[config.mk]
export PLATFORM = ihp-sg13g2
export DESIGN_NAME = ro_freq_monitor
export DESIGN_NICKNAME = d
export VERILOG_FILES = /design/src/rtl/ro_freq_monitor.sv
export SDC_FILE = /design/constraint.sdc
export NUM_CORES = 1
export LEC_CHECK = 0
export ABC_AREA = 1
export BUFFER_PORTS_ARGS = -buffer_cell sg13g2_buf_2
export CORE_MARGIN = 24
export CORE_UTILIZATION = 55
export DETAILED_ROUTE_END_ITERATION = 16
export GPL_ROUTABILITY_DRIVEN = 0
export PLACE_DENSITY_LB_ADDON = 0.05
export RECOVER_POWER = 50
export SLEW_MARGIN = 20
export SYNTH_ARGS = -nofsm -noshare
export SYNTH_HDL_FRONTEND = slang
export SYNTH_SLANG_ARGS = --single-unit
[constraint.sdc]
create_clock -name main_clock -period 2.1 [get_ports main_clock]
set_clock_uncertainty 0.15 [all_clocks]
set_input_delay 0.42 -clock main_clock [delete_from_list [all_inputs] [get_ports main_clock]]
set_output_delay 0.42 -clock main_clock [all_outputs]
set_load 0.01 [all_outputs]
[src/rtl/ro_freq_monitor.sv]
`default_nettype none
// ============================================================================
// Module   : ro_freq_monitor
// Brief    : Counts synchronised ring-oscillator rising edges per gate window
//            and raises a debounced fail when the count is below fro_min.
// Revision : 1.0 - initial release
// ============================================================================
module ro_freq_monitor #(
    parameter int WIDTH       = 8,
    parameter int GATE_CYCLES = 256,
    parameter int FAIL_COUNT  = 2,
    parameter int PASS_COUNT  = 2,
    parameter int SYNC_STAGES = 2
) (
    input  logic             main_clock,
    input  logic             main_reset,
    input  logic             ro_external,
    input  logic             enable,
    input  logic [WIDTH-1:0] fro_min,
    output logic [WIDTH-1:0] count,
    output logic             count_valid,
    output logic             fail
);

    localparam int GW = $clog2(GATE_CYCLES);
    localparam int FW = $clog2(FAIL_COUNT + 1);
    localparam int PW = $clog2(PASS_COUNT + 1);

    localparam logic [1:0] S_IDLE    = 2'd0;
    localparam logic [1:0] S_MEASURE = 2'd1;
    localparam logic [1:0] S_EVAL    = 2'd2;

    localparam logic [GW-1:0]    C_GATE_LAST = GW'(GATE_CYCLES - 1);
    localparam logic [WIDTH-1:0] C_CNT_MAX   = '1;
    localparam logic [FW-1:0]    C_FAIL_LAST = FW'(FAIL_COUNT - 1);
    localparam logic [PW-1:0]    C_PASS_LAST = PW'(PASS_COUNT - 1);

    logic [1:0]             r_state;
    logic [1:0]             w_state_next;
    logic [SYNC_STAGES-1:0] r_sync;
    logic                   r_sync_prev;
    logic [GW-1:0]          r_gate_cnt;
    logic [WIDTH-1:0]       r_edge_cnt;
    logic [FW-1:0]          r_low_streak;
    logic [PW-1:0]          r_ok_streak;
    logic                   w_edge;
    logic                   w_measure;
    logic                   w_win_end;
    logic                   w_abort;
    logic [WIDTH-1:0]       w_edge_final;
    logic                   w_low;

    // r_sync_prev holds the last stage one cycle back so w_edge is a clean rising-edge pulse
    always_ff @(posedge main_clock or posedge main_reset) begin
        if (main_reset) begin
            r_sync      <= '0;
            r_sync_prev <= 1'b0;
        end else begin
            r_sync      <= {r_sync[SYNC_STAGES-2:0], ro_external};
            r_sync_prev <= r_sync[SYNC_STAGES-1];
        end
    end

    assign w_edge = r_sync[SYNC_STAGES-1] & ~r_sync_prev;

    always_ff @(posedge main_clock or posedge main_reset) begin
        if (main_reset) begin
            r_state <= S_IDLE;
        end else begin
            r_state <= w_state_next;
        end
    end

    always_comb begin
        w_state_next = r_state;
        case (r_state)
            S_IDLE: begin
                if (enable) w_state_next = S_MEASURE;
            end
            S_MEASURE: begin
                if (r_gate_cnt == C_GATE_LAST) w_state_next = S_EVAL;
                else if (!enable)              w_state_next = S_IDLE;
            end
            S_EVAL: begin
                w_state_next = enable ? S_MEASURE : S_IDLE;
            end
            default: w_state_next = S_IDLE;
        endcase
    end

    // A window in its final gate cycle completes even if enable has dropped
    always_comb begin
        w_measure = 1'b0;
        w_win_end = 1'b0;
        w_abort   = 1'b0;
        if (r_state == S_MEASURE) begin
            w_measure = 1'b1;
            w_win_end = (r_gate_cnt == C_GATE_LAST);
            w_abort   = (r_gate_cnt != C_GATE_LAST) && !enable;
        end
    end

    assign w_edge_final = (r_edge_cnt == C_CNT_MAX) ? C_CNT_MAX : r_edge_cnt + WIDTH'(w_edge);
    assign w_low        = (w_edge_final < fro_min);

    always_ff @(posedge main_clock or posedge main_reset) begin
        if (main_reset) begin
            r_gate_cnt <= '0;
            r_edge_cnt <= '0;
        end else if (w_measure) begin
            r_gate_cnt <= r_gate_cnt + 1'b1;
            r_edge_cnt <= w_edge_final;
        end else begin
            r_gate_cnt <= '0;
            r_edge_cnt <= '0;
        end
    end

    always_ff @(posedge main_clock or posedge main_reset) begin
        if (main_reset) begin
            count       <= '0;
            count_valid <= 1'b0;
        end else begin
            count_valid <= w_win_end;
            if (w_win_end) count <= w_edge_final;
        end
    end

    // Streaks only ever reach the threshold minus one: hitting it flips fail and clears both
    always_ff @(posedge main_clock or posedge main_reset) begin
        if (main_reset) begin
            fail         <= 1'b0;
            r_low_streak <= '0;
            r_ok_streak  <= '0;
        end else if (w_win_end) begin
            if (!fail) begin
                if (w_low) begin
                    if (r_low_streak == C_FAIL_LAST) begin
                        fail         <= 1'b1;
                        r_low_streak <= '0;
                        r_ok_streak  <= '0;
                    end else begin
                        r_low_streak <= r_low_streak + 1'b1;
                    end
                end else begin
                    r_low_streak <= '0;
                end
            end else begin
                if (!w_low) begin
                    if (r_ok_streak == C_PASS_LAST) begin
                        fail         <= 1'b0;
                        r_low_streak <= '0;
                        r_ok_streak  <= '0;
                    end else begin
                        r_ok_streak <= r_ok_streak + 1'b1;
                    end
                end else begin
                    r_ok_streak <= '0;
                end
            end
        end else if (w_abort) begin
            r_low_streak <= '0;
            r_ok_streak  <= '0;
        end
    end

endmodule
`default_nettype wire
# Word-level counts from Yosys, hierarchy flattened
# Index checks and enable logic that the tools add are counted.
# totals
out_inout_bits	10
regBits	35
# op_classes
eq_ne	13
muxes	29
reduce_logical	7
n_addsub	4
n_bitwise	2
magnitude_cmp	1
# ops
op	count
$mux 2	16
$mux 8	3
$eq 8x8->1 const B	2
$ne 3x2->1 const B	4
$mux 1	9
$add 8x1->8	1
$add 8x1->8 const B	1
$lt 8x8->1	1
$ne 8x8->1 const B	1
$eq 2x1->1 const B	3
$pmux 2 s3	1
$reduce_and 3->1	2
$add 2x1->2 const B	2
$ne 3x3->1 const B	1
$eq 2x2->1 const B	1
$logic_not 2->1	1
$ne 2x2->1 const B	1
$reduce_and 2->1	1
$reduce_bool 2->1	1
$and 1x1->1	1
$logic_and 1x1->1	1
$logic_not 1->1	1
$not 1->1	1

# Longest topological paths before layout
# depth
ltp_word	8
ltp_mapped	20
depth_no_buf	20

# Worst setup path before layout
# Ideal clock, no wire load.
# synth_timing
path_kind	reg-to-reg
startpoint	register r_edge_cnt[0]
endpoint	register r_low_streak[0]
path_stages_with_launch	17
required_time_ps	1831
t_arrival_ps	1224
slack_ps	607
setup_ps	119
cell_sequence	dfrbpq_1 > nand3_1 > nor2_1 > nand2b_1 > xnor2_1 > and2_1 > nand2_1 > nor2b_1 > nand2_1 > nand2_1 > nand2_2 > nand2_1 > nand2_1 > nand2_1 > nand2_1 > nand2_1 > nand2_1
# synth_via
elab_chain_cells	6
word_cells_on_any_way	9
# synth_rtl
element	line_no	source
start, declared	43	logic [WIDTH-1:0] r_edge_cnt;
start signal, assigned	112	r_edge_cnt <= w_edge_final;
$add 8x1->8 / $eq 8x8->1 (equally long branches)	103	assign w_edge_final = (r_edge_cnt == C_CNT_MAX) ? C_CNT_MAX : r_edge_cnt + WIDTH'(w_edge);
$mux 8 (*)	103	
$lt 8x8->1 (*)	104	assign w_low = (w_edge_final < fro_min);
$mux 2	137	if (w_low) begin
$mux 2	136	if (!fail) begin
$mux 2	135	end else if (w_win_end) begin
end signal, assigned	143	r_low_streak <= r_low_streak + 1'b1;
end, declared	44	logic [FW-1:0] r_low_streak;
# Mark *: on every way between the ends. The rest lies on a longest branch, timed or not.
# A chain may end at the register's enable or synchronous reset.

# Worst setup path in the final report
# layout_timing
startpoint	register r_gate_cnt[0]
endpoint	register r_low_streak[0]
# layout_via
elab_chain_cells	5
word_cells_on_any_way	10
# layout_rtl
element	line_no	source
start, declared	42	logic [GW-1:0] r_gate_cnt;
start signal, assigned	111	r_gate_cnt <= r_gate_cnt + 1'b1;
$ne 8x8->1	99	w_abort = (r_gate_cnt != C_GATE_LAST) && !enable;
$logic_and 1x1->1	99	
$mux 1	96	if (r_state == S_MEASURE) begin
$reduce_bool 2->1 (no line)	-	
$reduce_and 3->1 (no line)	-	
# Several ways; a longest one is shown, not always the timed one.

==> summary.md <==
| Metric | Value |
|---|---|
| Status | finished clean |
| RSZ-0062 raised after global routing | false |
| Drt first-iter violations | 42 |
| Fin crit period | 1.814 ns |
| Area Growth Syn to Fin | 12.49% |
| Flops & latches, synth | 35 |
| H-tree Lvls | 3 |
| Max-fanout violation count | 0 |
| First-pass GRT wire length | 7826 microns |
| Post-Syn Area | 0.003035 sq mm |
| Total Routing Usage GR | 4.913% |
| Metal4 Use GR | 0% |
| N_taps | 0 |
| Post-synth top area cell | dfrbpq_1 |
| Primary FF master, synth | dfrbpq_1 |
| Total Power | 1.272 mW |
| Boundary pin count | 22 |
| CTS Hold Bufs | 0 |
| CP required | 2.05 ns |
| HPWL after DPL | 3790 microns |
| Die area | 0.01495 sq mm |
| Leak | 132.2 nW |
| Metal3 Track Usage GR | 6.947% |
| Crit start category | flop |
| PD cells | 372.4 mW/mm^2 |
| Setup TNS | 0 ns |
| Worst-Margin Slew | 0.2310 ns |
| CTS clk-pin slew, worst paths | 0.04 ns |
| Setup violators final | 0 |
| CP max stage delay | 0.20 ns |
| DRC errors left | 0 |
| Share of the synthesized area in the top cell type | 56.49% |
| Fin. Hold Viols | 0 |
| Clock Sinks | 35 |
| Resized cells post-CTS | 0 |
| Initial Utilization | 57.18% |
| Fin crit share | 86.39% |
| Share of cells above drive strength 1 | 18.22% |
| Crit path kind | flop to flop |
| Cell variety after synth | 23 |
| Mean Syn Cell Area | 15.57 sq um |
| Congestion Overflow GR | 0 |
| DRT antenna net count | 0 |
| Core area | 0.005309 sq mm |
| Max-cap viol count | 0 |
| CP top delay family | simple AND/OR/NAND/NOR gates |
| Syn nets | 207 |
| Commonest cells post-synth | 43 x nand2_1, 35 x dfrbpq_1, 27 x nor2_1, 18 x inv_1, 9 x a21oi_1 |
| Num CTS Buffers | 9 |
| Synth area leaders | dfrbpq_1 56%, nand2_1 10%, nor2_1 6.5%, inv_1 3.2%, a21oi_1 2.7% |
| Fillers | 288 |
| Vias/cell | 5.360 |
| Worst slew margin | 90.79% |
| CTS Buffer Depth | 2 |
| N_diodes | 0 |
| Die Height | 122.3 microns |
| CP cell instances | nand2_1 > inv_2 > nand2_2 > inv_2 > nand2_2 > inv_2 > nand2_2 > inv_2 > nand2_2 > inv_2 > nand2_2 > nor2_2 > inv_2 > nor2_2 > inv_4 > buf_1 > nor2_1 > nand2_1 > nand2_1 > nand2_1 > nand2_1 |
| Min-delay worst type | flop to flop |
| Synth Instances | 195 |
| WP buf/inv | 8 |
| Initial antenna violation count | 0 |
| Yosys warnings | 1 |
| Max Slew Vio Count | 0 |
| # nets final | 245 |
| Grt peak-use layer | Metal2 |
| Most frequent cell after synthesis | nand2_1 |
| Crit. End Element | flop |
| Worst-path cell with the longest stage delay | dfrbpq_1 |
| Drt wl/cell | 20.24 microns |
| Die width | 122.3 microns |
| Critical path's most frequent cell | inv_2 |
| Sequential fraction of the synthesis area | 56.49% |
| Drt total wl | 4777 microns |
| CTS tree | done |
| Clock Latency Late Sink | 0.22 ns |
| CTS Root Cell | buf_4 |
| Max IR drop VDD | 2564 uV |
| CP Data Arrival Time | 1.76 ns |
| Global routing usage on Metal2 | 13.52% |
| Postcts setup bufs | 0 |
| FP Rows | 19 |
| Max frequency | 551.2 MHz |
| Largest net degree at the start of global routing | 9 |
| IO Port Bufs | 21 |
| Number of global-route vias before repair | 1,324 |
| CP max FO | 8 |
| Drt pass-1 iters | 4 |
| DR vias | 1,265 |
-- path summary, 6_finish.rpt --
| path | startpoint | end | slack [ns] | depth (start not counted) |
|---|---|---|---|---|
| max | r_gate_cnt[0] | r_low_streak[0] | 0.29 | 21 |
| min | r_sync[0] | r_sync[1] | 0.05 | 0 |
| max reg2reg | r_gate_cnt[0] | r_low_streak[0] | 0.29 | 21 |
| min reg2reg | r_sync[0] | r_sync[1] | 0.05 | 0 |
| max in group asynchronous | main_reset | count[3] | 0.96 | 4 |
| min in group asynchronous | main_reset | r_gate_cnt[1] | 0.34 | 2 |
-- metrics by stage --
step	util [%]	std cells	area (sq um)	hold WS, ns	setup WS [ns]
global placement	61.55	222	3268	0.03419	0.3544
detailed placement	61.55	222	3268	0.03633	0.3149
global route	64.32	236	3415	0.05436	0.1039
CTS	64.52	236	3426	0.04756	0.2871
floorplan	-	195	3035	0.03358	0.6071
finish	64.32	236	3415	0.04565	0.2858
-- power breakdown --
group	total (mW)	switching (mW)	internal (mW)
clock network	0.319	0.155	0.164
logic	0.0429	0.0272	0.0157
registers	0.909	0.00383	0.906
total	1.27	0.186	1.09
-- worst register-to-register path, delay by kind of cell (launching register included) --
family        cells  stage delay [ns]
flops             1             0.20
simple gates     13             0.86
buf+inv           8             0.50
-- cell type report --
cell class,count,area (sq um),area share [%]
clock buffers,9,130.6,3.826
clock inverters,5,27.22,0.7970
inverters,25,152.4,4.463
multi-input cells,132,1139,33.37
flip-flops and latches,35,1715,50.21
repair buffers,30,250.4,7.333
-- kinds of logic (layout without fill, tap and decap cells) --
kind of cell / after synthesis / count (layout) / share of synthesized area, %
AND/OR/NAND/NOR: 108 / 108 / 28.93
flip-flops: 35 / 35 / 56.49
buffers and inverters: 28 / 69 / 5.858
AO/OA/AOI/OAI: 18 / 18 / 5.497
XOR/XNOR: 3 / 3 / 1.435
multiplexers: 3 / 3 / 1.793
-- sequential cells by signal, indices dropped and copies added (netlist names) --
register / count
r_state: 2
count_valid: 1
count: 8
fail: 1
r_ok_streak: 2
r_sync_prev: 1
r_low_streak: 2
r_gate_cnt: 8
r_sync: 2
r_edge_cnt: 8
-- placed cells by master, fill, tap and decap left out, drive strengths merged --
| master | synthesis | final |
|---|---|---|
| nor2b | 7 | 7 |
| nand2b | 5 | 5 |
| nand2 | 50 | 50 |
| nor2 | 29 | 29 |
| and2 | 1 | 1 |
| inv | 25 | 30 |
| mux2 | 3 | 3 |
| buf | 3 | 39 |
| nor3 | 7 | 7 |
| o21ai | 7 | 7 |
| a22oi | 2 | 2 |
| a21oi | 9 | 9 |
| or2 | 1 | 1 |
| xnor2 | 3 | 3 |
| nand3 | 7 | 7 |
| dfrbpq | 35 | 35 |
| nand4 | 1 | 1 |
-- metal layers --
layer / up-vias / routed length, microns
Metal5: - / 0
Metal4: 0 / 95
Metal3: 21 / 1835
Metal2: 526 / 2846
Metal1: 718 / -
Note: power is estimated with default switching activity, not from simulation.
